--- src/rtl/counter_pkg.sv ---
// rtl/counter_pkg.sv - shared state encoding and widths for the structural down counter
package counter_pkg;

    localparam int CNT_W = 4;

    typedef enum logic [1:0] {
        IDLE = 2'b00,
        RUN  = 2'b01,
        DONE = 2'b10
    } state_t;

endpackage

--- src/rtl/D_Flip_Flop.sv ---
// rtl/D_Flip_Flop.sv - single-bit storage cell with synchronous active-high clear
module D_Flip_Flop (
    input  logic clk,
    input  logic rst,
    input  logic d,
    output logic q
);

    always_ff @(posedge clk) begin
        if (rst) begin
            q <= 1'b0;
        end else begin
            q <= d;
        end
    end

endmodule

--- src/rtl/subtract_by_one_subtractor.sv ---
// rtl/subtract_by_one_subtractor.sv - ripple-borrow decrement; Bout flags an input of zero
module subtract_by_one_subtractor
    import counter_pkg::*;
(
    input  logic [CNT_W-1:0] A,
    output logic [CNT_W-1:0] D,
    output logic             Bout
);

    // b[0] is the constant borrow-in that turns the chain into A - 1
    logic [CNT_W:0] b;

    assign b[0] = 1'b1;

    genvar i;
    generate
        for (i = 0; i < CNT_W; i++) begin : g_stage
            assign D[i]   = A[i] ^ b[i];
            assign b[i+1] = ~A[i] & b[i];
        end
    endgenerate

    assign Bout = b[CNT_W];

endmodule

--- src/rtl/counter_4_bit_down_structural.sv ---
// rtl/counter_4_bit_down_structural.sv - prescaled 4-bit down counter, wrap or one-shot, DFF-based storage
module counter_4_bit_down_structural
    import counter_pkg::*;
#(
    parameter int DIV = 4
) (
    input  logic             clk,
    input  logic             rst,
    input  logic             en,
    input  logic             load,
    input  logic [CNT_W-1:0] load_val,
    input  logic             one_shot,
    output logic [CNT_W-1:0] out,
    output logic             zero,
    output logic             borrow,
    output logic             busy
);

    localparam int             PW      = (DIV > 1) ? $clog2(DIV) : 1;
    localparam logic [PW-1:0]  PRE_MAX = PW'(DIV - 1);

    state_t           state;
    logic             mode;
    logic [PW-1:0]    pre;
    logic             tick;
    logic [CNT_W-1:0] dec;
    logic             bout;
    logic [CNT_W-1:0] cnt_d;

    assign tick = (state == RUN) && en && (pre == PRE_MAX);

    subtract_by_one_subtractor u_sub (
        .A    (out),
        .D    (dec),
        .Bout (bout)
    );

    // A decrement of zero naturally yields 15, so only one-shot mode needs to hold at zero
    always_comb begin
        cnt_d = out;
        if (load) begin
            cnt_d = load_val;
        end else if (tick && !(bout && mode)) begin
            cnt_d = dec;
        end
    end

    genvar i;
    generate
        for (i = 0; i < CNT_W; i++) begin : g_cnt
            D_Flip_Flop u_dff (
                .clk (clk),
                .rst (rst),
                .d   (cnt_d[i]),
                .q   (out[i])
            );
        end
    endgenerate

    always_ff @(posedge clk) begin
        if (rst) begin
            pre <= '0;
        end else if (load) begin
            pre <= '0;
        end else if ((state == RUN) && en) begin
            pre <= tick ? '0 : pre + PW'(1);
        end
    end

    always_ff @(posedge clk) begin
        if (rst) begin
            state  <= IDLE;
            mode   <= 1'b0;
            borrow <= 1'b0;
        end else begin
            borrow <= 1'b0;
            if (load) begin
                state <= RUN;
                mode  <= one_shot;
            end else if (tick && bout) begin
                borrow <= 1'b1;
                if (mode) begin
                    state <= DONE;
                end
            end
        end
    end

    assign zero = (out == '0);
    assign busy = (state == RUN);

endmodule

--- config.mk ---
export PLATFORM = ihp-sg13g2
export DESIGN_NAME = counter_4_bit_down_structural
export DESIGN_NICKNAME = d
export VERILOG_FILES = /design/src/rtl/counter_pkg.sv /design/src/rtl/D_Flip_Flop.sv /design/src/rtl/subtract_by_one_subtractor.sv /design/src/rtl/counter_4_bit_down_structural.sv
export SDC_FILE = /design/constraint.sdc
export NUM_CORES = 1
export LEC_CHECK = 0
export BUFFER_PORTS_ARGS = -buffer_cell sg13g2_buf_1
export CORE_AREA = 18 18 81 84
export DETAILED_ROUTE_END_ITERATION = 8
export DIE_AREA = 0 0 99 102
export GPL_ROUTABILITY_DRIVEN = 1
export GPL_TIMING_DRIVEN = 0
export PLACE_DENSITY = 0.46
export SYNTH_ARGS = -nofsm -noshare
export SYNTH_HDL_FRONTEND = slang
export SYNTH_SLANG_ARGS = --single-unit
export TNS_END_PERCENT = 50
--- constraint.sdc ---
create_clock -name clk -period 1.17 [get_ports clk]
set_input_delay 0.1755 -clock clk [delete_from_list [all_inputs] [get_ports clk]]
set_output_delay 0.1755 -clock clk [all_outputs]
set_load 0.01 [all_outputs]
# Word level (Yosys, flattened, before mapping)
# Index checks and enable logic that the tools add are counted.
totals:
  regBits: 10
  output_inout_bits: 7
  wordCells: 42
  in_bits: 9
classes:
  n_bitwise: 10
  add_sub_neg: 1
  n_reduce_logical: 13
  eq_ne: 2
  n_mux: 7
op_table:
  columns: ["op", "n"]
  rows:
  - ["4-bit 2-to-1 mux", 2]
  - ["2-bit nonzero test", 3]
  - ["1-bit logical AND", 5]
  - ["4-bit logical NOT", 1]
  - ["1-bit 2-to-1 mux", 4]
  - ["1-bit NOT", 4]
  - ["2-bit AND reduction", 2]
  - ["1-bit bitwise AND", 3]
  - ["1-bit bitwise XOR", 3]
  - ["2-bit by 1-bit adder with 2-bit output (second input constant)", 1]
  - ["2-bit by 1-bit equality test with 1-bit output (second input constant)", 1]
  - ["2-bit equality test (second input constant)", 1]
  - ["2-bit 2-to-1 mux", 1]
  - ["2-bit OR reduction", 1]
  - ["1-bit logical NOT", 1]

# Logic depth before layout (Yosys ltp)
# Gate-level depths: netlist of run 1.
logic_depth:
  word_depth: 9
  depth_mapped: 5

# Hierarchy
# Synthesis of run 1 repeated with hierarchy kept, for this count alone.
unflattened:
  cells_unflattened: 67
  hier_area_um2: 1032.2
by_module_without_submodules:
  columns: ["module", "seq_area_each_um2", "area_per_inst_um2", "instances", "cells_per_inst"]
  rows:
  - ["counter_4_bit_down_structural", 293.9, 678.4, 1, 48]
  - ["D_Flip_Flop", 49.0, 68.9, 4, 3]
  - ["subtract_by_one_subtractor", 0.0, 78.0, 1, 7]

# Least setup slack after synthesis of run 1
# No wires, ideal clock.
synth_path:
  path_type: "reg2reg"
  from: "register pre[0]"
  to: "register g_cnt[1].u_dff.q"
  path_stages_with_launch: 5
  path_slack_ns: 0.352
  arrival_time_ns: 0.695
  synth_period_minus_slack_ns: 0.818
  cell_sequence: "dfrbpq_1 -> nand3_1 -> nor3_2 -> mux2_1 -> a21oi_1"
synth_between:
  elab_chain_len: 4
synth_lines:
  columns: ["element", "line", "text"]
  rows:
  - ["from (decl)", "counter_4_bit_down_structural.sv:24", "logic [PW-1:0] pre;"]
  - ["from (signal assigned)", "counter_4_bit_down_structural.sv:66", "pre <= tick ? '0 : pre + PW'(1);"]
  - ["2-bit equality test", "counter_4_bit_down_structural.sv:30", "assign tick = (state == RUN) && en && (pre == PRE_MAX);"]
  - ["1-bit logical AND", "counter_4_bit_down_structural.sv:30", null]
  - ["1-bit logical AND", "counter_4_bit_down_structural.sv:43", "end else if (tick && !(bout && mode)) begin"]
  - ["2-bit nonzero test (no line)", null, null]
  - ["to (signal assigned)", "D_Flip_Flop.sv:11", "q <= 1'b0;"]
  - ["to (signal assigned)", "D_Flip_Flop.sv:13", "q <= d;"]
  - ["to (decl)", "D_Flip_Flop.sv:6", "output logic q"]
# Every way passes these cells.
# A chain may end at the register's enable or synchronous reset.

# Final worst setup path of run 1
layout_path:
  from: "register g_cnt[0].u_dff.q"
  to: "output zero"
layout_between:
  elab_chain_len: 1
layout_lines:
  columns: ["element", "line", "text"]
  rows:
  - ["from (decl)", "D_Flip_Flop.sv:6", null]
  - ["from (signal assigned)", "D_Flip_Flop.sv:11", null]
  - ["from (signal assigned)", "D_Flip_Flop.sv:13", null]
  - ["4-bit logical NOT", "counter_4_bit_down_structural.sv:89", "assign zero = (out == '0);"]
  - ["to (decl)", "counter_4_bit_down_structural.sv:14", "output logic zero,"]
# Every way passes these cells.

==> results of run 1 <==
-- power breakdown --
group	switching, uW	internal, uW
clock network	70.2	51.1
registers	9.99	476
logic	40.4	30.4
total	121	557
-- sequential cells by signal, summed over array words and instances (netlist names) --
name,flops
pre,2
borrow,1
mode,1
g_cnt.u_dff.q,4
state,2
-- cells by family after synthesis --
group	count (synthesis)
AO/OA/AOI/OAI	15
XOR/XNOR	3
buffers and inverters	12
flip-flops	10
multiplexers	1
other	1
AND/OR/NAND/NOR	25
-- metal layers --
metal   share of wire [%]  up-vias  GRT usage [%]
Metal1                  -      274              -
Metal3                 46        0           4.31
Metal4                  0        0              0
Metal2                 54      186           6.54
Metal5                  0        -              0
-- critical path, cell delays in order (launching register included) --
cell	delay (ns)
sg13g2_dfrbpq_1	0.24
sg13g2_nor3_2	0.15
sg13g2_nor2b_1	0.15
sg13g2_buf_1	0.11
-- worst max path at each step --
stage / start / endpoint
2_1_floorplan: pre[0] / g_cnt[1].u_dff.q
3_3_place_gp: en / g_cnt[1].u_dff.q
3_5_place_dp: en / g_cnt[1].u_dff.q
4_1_cts: g_cnt[0].u_dff.q / zero
5_1_grt: g_cnt[0].u_dff.q / zero
6_report: g_cnt[0].u_dff.q / zero
-- stage by stage --
| stage | worst slack [ns] | utilization (%) | instances | cell area (sq um) |
|---|---|---|---|---|
| 2_1_floorplan | 0.352 | - | 76 | 1110 |
| 3_3_place_gp | 0.191 | 30.1 | 90 | 1210 |
| 3_5_place_dp | 0.197 | 30.3 | 91 | 1220 |
| 4_1_cts | 0.153 | 31.0 | 94 | 1240 |
| 5_1_grt | 0.0961 | 31.0 | 94 | 1240 |
| 6_report | 0.182 | 31.0 | 94 | 1240 |
-- area by class of cell --
type / instances / area (sq um) / area share [%]
flip-flops and latches: 10 / 490 / 39.4
multi-input cells: 44 / 468 / 37.7
repair buffers: 15 / 109 / 8.76
tie cells: 10 / 72.6 / 5.84
inverters: 7 / 39.9 / 3.21
plain buffers: 5 / 36.3 / 2.92
clock buffers: 3 / 27.2 / 2.19
-- cell usage in the layout, fill, tap and decap left out, types with 2 or more instances in the layout --
cell and count:
sg13g2_a21oi_1 7, sg13g2_and2_1 3, sg13g2_inv_1 6, sg13g2_nor2b_1 2, sg13g2_xnor2_1 2, sg13g2_nor2_1 4
sg13g2_o21ai_1 5, sg13g2_nand2_1 5, sg13g2_nand3_1 2, sg13g2_buf_2 3, sg13g2_tiehi 10, sg13g2_nor3_2 2
sg13g2_buf_1 20, sg13g2_dfrbpq_1 10
==> out/metrics.csv, run 1 <==
stage,metric,value,unit
floorplanning,floorplan.core_area,0.00401,sq mm
floorplanning,fp-row-count,17,
sta,period_needed,0.988,ns
setup_path,setup.reg_to_reg.worst_slack,0.26,ns
power_and_ir_drop,p_leak,0.172,uW
synth,synth-xor-area-share,4.18,%
drt,drt-vias-per-instance,4.89,
synth,synth_common_cells,"sg13g2_dfrbpq_1 (10), sg13g2_a21oi_1 (7), sg13g2_inv_1 (6)",
sta,report.final.slew_viol_count,0,
drt,dr_wl_metal4,0,um
finish,area.growth.synth_to_final,19.3,%
flow_run,cap_violations,0,
placement,place_congestion,0.470,
cts,numCtsBuffers,3,
synth,compound_gate_fraction_of_synth_area,14.5,%
synth,postSynth.topFlopCell,sg13g2_dfrbpq_1,
floorplanning,boundaryPins,16,
sta,finalHoldViolCount,0,
sta,hold_slack,0.174,ns
synth,synth_comb_area_leader,simple AND/OR/NAND/NOR gates,
setup_path,rr_startpoint,pre[0],
cts,postCtsSetupBuffers,0,
synth,synth.top_cells.by_area,"sg13g2_dfrbpq_1 (47%), sg13g2_a21oi_1 (6.1%), sg13g2_o21ai_1 (4.4%)",
finish,num-fill-cells,294,
cts,clk_pin_slew_worst_paths,0.06,ns
sta,finalSetupViolations,0,
worst_hold_path,hold_depth,3,
synth,muxShareOfSynthArea,1.74,%
sta,drv_fanout,0,
setup_path,critical_path_class,flip-flop to output pin,
setup_path,worst-r2r-cell-count,4,
drt,routed_wire_length_per_instance,18.7,um
cts,ctsRootBufferMaster,sg13g2_buf_2,
cts,post_cts_resize_count,0,
synth,synthMostInstantiatedCell,sg13g2_dfrbpq_1,
sta,rsz0062_at_grt,no,
outcome,run_status,"complete, no violations",
power_and_ir_drop,fin_total_pwr,678,uW
sta,min_period_over_period,84.4,%
drt,detailroute.via_count,460,
cts,cts-hold-fix-buffers,0,
finish,drive_above_1_share,10.6,%
cts,clk_latency,0.16,ns
placement,io_buffer_count,14,
synth,post_synth_instance_area,0.00104,sq mm
synth,synth_simple_gate_area_share,24.6,%
setup_path,timing.rr.end,g_cnt[1].u_dff.q,
global_route,grt_pass1_vias,521,
cts,clock_tree.buffer_depth,2,
synth,synth_area_leader_cell,sg13g2_dfrbpq_1,
setup_path,worst_ep_arrival_time,0.81,ns
sta,totalNegativeSetupSlack,0,ns
drt,drt_first_pass_iters,2,
global_route,grt_pass1_wl,2.92,mm
power_and_ir_drop,vdd_ir_drop_max,2.04,mV
setup_path,start_kind,flip-flop,
drt,drt-initial-drc-count,26,
cts,clock_sink_count,10,
worst_hold_path,hold_path.startpoint,one_shot,
worst_hold_path,timing.hold.worst.class,input pin to flip-flop,
drt,route.layer.metal2.wl,946,um
floorplanning,nWellTaps,0,
synth,synthDominantCellAreaShare,47.0,%
global_route,grt_usage,2.66,%
floorplanning,die_width,99,um
power_and_ir_drop,power_density_over_the_cells,546,mW/mm^2
drt,route.metal3.wl,815,um
sta,clock-skew-final,0.00381,ns
setup_path,worst_setup_path_end_kind,output pin,
drt,remaining_drc_errors,0,
synth,yosysWarningCount,1,
placement,detailedPlacementHpwl,1.46,mm
synth,synth_seq_area_share,47.0,%
floorplanning,fp.dieH,102,um
floorplanning,floorplan.initialDensity,26.0,%
floorplanning,dieArea,0.0101,sq mm
global_route,grt-ovfl-total,0,
global_route,grt_antenna_before_repair,0,
synth,syn-instance-count,67,
synth,synth_area_per_cell,15.5,sq um
synth,synth_cell_type_count,26,
worst_hold_path,hold_path_end,mode,
setup_path,worst_path_max_fanout,5,
sta,timing_worst_slew_pin_value,0.178,ns
setup_path,crit_required,0.99,ns
synth,ys_ff_latch,10,
drt,ant_nets,0,
cts,tritoncts,done,
drt,routed_wirelength,1.76,mm
cts,htreeDepth,1,
sta,fmax,1010,MHz
global_route,pin_count_of_the_biggest_net_entering_global_routing,9,
finish,antenna_cells_inserted,0,
finish,finalNetCount,105,
sta,slew_headroom,92.9,%
Power figures use the tool's default switching activity.
==> run 2, diff against run 1 <==
ABC_AREA = 1   (was not set)
PLACE_DENSITY = 0.48   (was 0.46)
clock period = 1.02 ns   (was 1.17 ns; I/O delays follow)
==> out/metrics.csv, run 2 <==
stage,metric,value,unit,change
floorplanning,boundaryPins,16,,unchanged
sta,min_period_over_period,90.9,%,
finish,antenna_cells_inserted,0,,unchanged
finish,layout.cells.most_common,sg13g2_nand2_1,,was sg13g2_buf_1
sta,report.final.slew_viol_count,0,,unchanged
power_and_ir_drop,seq_power_share,70.1,%,was 71.6%
global_route,grt_pass1_vias,558,,was 521
sta,period_needed,0.927,ns,
drt,ant_nets,0,,unchanged
sta,finalHoldViolCount,0,,unchanged
sta,timing_worst_slew_pin_value,0.171,ns,was 0.178 ns
cts,numCtsBuffers,3,,unchanged
finish,finalNetCount,124,,was 105
power_and_ir_drop,combinationalPowerShare,12.5,%,was 10.5%
synth,synth-xor-area-share,0,%,was 4.18%
power_and_ir_drop,share_clk_of_total_power,17.4,%,was 17.9%
finish,drive_above_1_share,16.8,%,was 10.6%
setup_path,worst-r2r-cell-count,7,,was 4
synth,muxShareOfSynthArea,0,%,was 1.74%
drt,drt-initial-drc-count,53,,was 26
power_and_ir_drop,power.switching,153,uW,was 121 uW
drt,detailroute.via_count,526,,was 460
drt,route.metal3.wl,911,um,was 815 um
finish,layout_common_cells,"sg13g2_nand2_1 (20), sg13g2_buf_1 (19), sg13g2_nor2_1 (13)",,"was sg13g2_buf_1 (20), sg13g2_dfrbpq_1 (10), sg13g2_tiehi (10)"
synth,synth_simple_gate_area_share,39.0,%,was 24.6%
placement,place_congestion,0.477,,was 0.470
drt,route.layer.metal2.wl,952,um,was 946 um
setup_path,setup.reg_to_reg.worst_slack,0.16,ns,was 0.26 ns
synth,synth.top_cells.by_area,"sg13g2_dfrbpq_1 (44%), sg13g2_nand2_1 (13%), sg13g2_nor2_1 (8.5%)",,"was sg13g2_dfrbpq_1 (47%), sg13g2_a21oi_1 (6.1%), sg13g2_o21ai_1 (4.4%)"
drt,routed_wire_length_per_instance,16.6,um,was 18.7 um
setup_path,worst_path_most_repeated_cell,sg13g2_nor2_2,,
setup_path,worst_ep_arrival_time,0.77,ns,was 0.81 ns
power_and_ir_drop,fin_total_pwr,798,uW,was 678 uW
synth,synth_seq_area_share,44.3,%,was 47.0%
power_and_ir_drop,sw_frac_of_total,19.2,%,was 17.8%
sta,fmax,1080,MHz,
setup_path,worst-path-buf-inv,1,,unchanged
placement,place_area,0.00128,sq mm,was 0.00122 sq mm
setup_path,rr_startpoint,g_cnt[0].u_dff.q,,was pre[0]
setup_path,crit_required,0.87,ns,was 0.99 ns
drt,dr_wl_metal4,11,um,was 0 um
power_and_ir_drop,vdd_ir_drop_max,3.59,mV,was 2.04 mV
sta,totalNegativeSetupSlack,0,ns,unchanged
cts,clock_sink_count,10,,unchanged
cts,tritoncts,done,,unchanged
synth,syn-instance-count,86,,was 67
cts,clk_latency,0.16,ns,about the same
worst_hold_path,timing.hold.worst.class,input pin to flip-flop,,unchanged
finish,largest_register_ff_count,4,,unchanged
sta,clock-skew-final,0.00621,ns,was 0.00381 ns
floorplanning,nWellTaps,0,,unchanged
global_route,pin_count_of_the_biggest_net_entering_global_routing,9,,unchanged
cts,ctsRootBufferMaster,sg13g2_buf_2,,unchanged
synth,synth_comb_area_leader,simple AND/OR/NAND/NOR gates,,unchanged
floorplanning,fp.dieH,102,um,unchanged
setup_path,worst_path_max_fanout,6,,was 5
synth,synth_common_cells,"sg13g2_nand2_1 (20), sg13g2_nor2_1 (13), sg13g2_dfrbpq_1 (10)",,"was sg13g2_dfrbpq_1 (10), sg13g2_a21oi_1 (7), sg13g2_inv_1 (6)"
drt,drt_first_pass_iters,2,,unchanged
placement,detailedPlacementHpwl,1.57,mm,was 1.46 mm
sta,finalSetupViolations,0,,unchanged
sta,slew_headroom,93.2,%,was 92.9%
cts,htreeDepth,1,,unchanged
placement,placement_stage_worst_setup_slack,0.0864,ns,was 0.197 ns
flow_run,cap_violations,0,,unchanged
setup_path,critPathCapture,zero,,unchanged
setup_path,cpMaxStageDelayCell,sg13g2_dfrbpq_2,,was sg13g2_dfrbpq_1
global_route,grt_antenna_before_repair,0,,unchanged
cts,postCtsSetupBuffers,0,,unchanged
global_route,grt_pass1_wl,3.09,mm,was 2.92 mm
setup_path,critical_path_class,flip-flop to output pin,,unchanged
finish,final_core_utilization,32.7,%,was 31.0%
worst_hold_path,hold_depth,3,,unchanged
synth,compound_gate_fraction_of_synth_area,7.87,%,was 14.5%
synth,synthMostInstantiatedCell,sg13g2_nand2_1,,was sg13g2_dfrbpq_1
setup_path,setup.worst_path.start,g_cnt[0].u_dff.q,,unchanged
floorplanning,floorplan.initialDensity,27.6,%,was 26.0%
setup_path,timing.critical_path.depth,4,,was 3
finish,regMostFlops,g_cnt.u_dff.q,,unchanged
drt,remaining_drc_errors,0,,unchanged
synth,synth_area_per_cell,12.9,sq um,was 15.5 sq um
setup_path,worst_setup_path_end_kind,output pin,,unchanged
setup_path,critPathTopFamily,simple AND/OR/NAND/NOR gates,,unchanged
power_and_ir_drop,cell_int_power,645,uW,was 557 uW
worst_hold_path,hold_path.startpoint,one_shot,,unchanged
synth,synth_area_leader_cell,sg13g2_dfrbpq_1,,unchanged
synth,post_synth_instance_area,0.00111,sq mm,was 0.00104 sq mm
drt,routed_wirelength,1.87,mm,was 1.76 mm
sta,post-route-worst-setup-slack,0.0927,ns,was 0.182 ns
placement,io_buffer_count,15,,was 14
setup_path,start_kind,flip-flop,,unchanged
setup_path,largest_stage_delay_worst_path,0.22,ns,was 0.24 ns
global_route,grt_usage,2.89,%,was 2.66%
global_route,grt-ovfl-total,0,,unchanged
finish,layout_top_registers,"g_cnt.u_dff.q x4, pre x2, state x2",,unchanged
synth,yosysWarningCount,1,,unchanged
synth,ys_ff_latch,10,,unchanged
cts,clk_pin_slew_worst_paths,0.06,ns,about the same
finish,area.growth.synth_to_final,18.5,%,was 19.3%
outcome,run_status,"complete, no violations",,unchanged
finish,finalInstanceArea,0.00131,sq mm,was 0.00124 sq mm
synth,synthDominantCellAreaShare,44.3,%,was 47.0%
drt,drt-vias-per-instance,4.65,,was 4.89
floorplanning,die_width,99,um,unchanged
cts,clock_tree.buffer_depth,2,,unchanged
sta,drv_fanout,0,,unchanged
synth,postSynth.topFlopCell,sg13g2_dfrbpq_1,,unchanged
floorplanning,floorplan.core_area,0.00401,sq mm,unchanged
setup_path,cp_cell_sequence,nor2_2 -> nand2_2 -> nor2_2 -> buf_1,,was nor3_2 -> nor2b_1 -> buf_1
synth,synth_cell_type_count,16,,was 26
sta,rsz0062_at_grt,no,,unchanged
floorplanning,dieArea,0.0101,sq mm,unchanged
floorplanning,fp-row-count,17,,unchanged
setup_path,timing.rr.end,g_cnt[0].u_dff.q,,was g_cnt[1].u_dff.q
power_and_ir_drop,power_density_over_the_cells,608,mW/mm^2,was 546 mW/mm^2
power_and_ir_drop,p_leak,0.170,uW,was 0.172 uW
run 2: cell count changes in the layout (fill, tap and decap cells not counted), sizes merged, moves of 2 or more:
cell,previous run,this run
or2,2,0
o21ai,5,1
nand2,5,25
nor2,4,19
and2,3,0
xnor2,2,0
inv,7,10
run 2: worst reg2reg max path: stages (launching register included):
cell	delay, ns
sg13g2_dfrbpq_2	0.22
sg13g2_nor2_2	0.09
sg13g2_nand3_1	0.16
sg13g2_nor2_2	0.08
sg13g2_nor2_2	0.07
sg13g2_nand2_2	0.04
sg13g2_nand2_2	0.05
sg13g2_nor2_2	0.04
run 2: worst min-delay path by stage:
stage	to	slack [ns]
2_1_floorplan	mode	0.21
3_3_place_gp	state[1]	0.30
3_5_place_dp	state[1]	0.30
4_1_cts	mode	0.15
5_1_grt	mode	0.15
6_report	mode	0.16
run 2: through the flow:
step | hold slack, ns | std cells
6_report | 0.158 | 113
5_1_grt | 0.154 | 113
3_3_place_gp | 0.299 | 110
2_1_floorplan | 0.206 | 95
3_5_place_dp | 0.302 | 110
4_1_cts | 0.154 | 113
run 2: routing by layer:
layer | track usage (%) | part of all wire (%) | up-vias
Metal1 | - | - | 314
Metal2 | 6.91 | 51 | 210
Metal3 | 4.83 | 49 | 2
Metal4 | 0 | 0.59 | 0
Metal5 | 0 | 0 | -
run 2: power by group through the flow:
stage | registers [uW] | logic (uW) | clock network, uW
final | 560 | 99.5 | 139
after global routing | 559 | 116 | 164
after CTS | 557 | 101 | 147
after detailed placement | 567 | 100 | 0
after global placement | 567 | 99.1 | 0
after floorplan | 564 | 68.8 | 0
run 2: kinds of logic after synthesis:
| group | after synthesis |
|---|---|
| simple gates | 52 |
| buf+inv | 14 |
| flops | 10 |
| compound gates | 9 |
| other cells | 1 |
run 2: what timing repair did:
item,4_1_cts,5_1_grt
endpoints found under the setup margin,0,1
hold endpoints to repair,0,0
hold buffers,0,0
gates resized for setup,0,2
run 2: layout make-up:
type                    count  area, sq um
tie cells                  10         72.6
inverters                  10         61.7
repair buffers             15          109
clock buffers               3         27.2
fillers                   286         2700
plain buffers               4         29.0
flip-flops and latches     10          494
multi-input cells          61          519
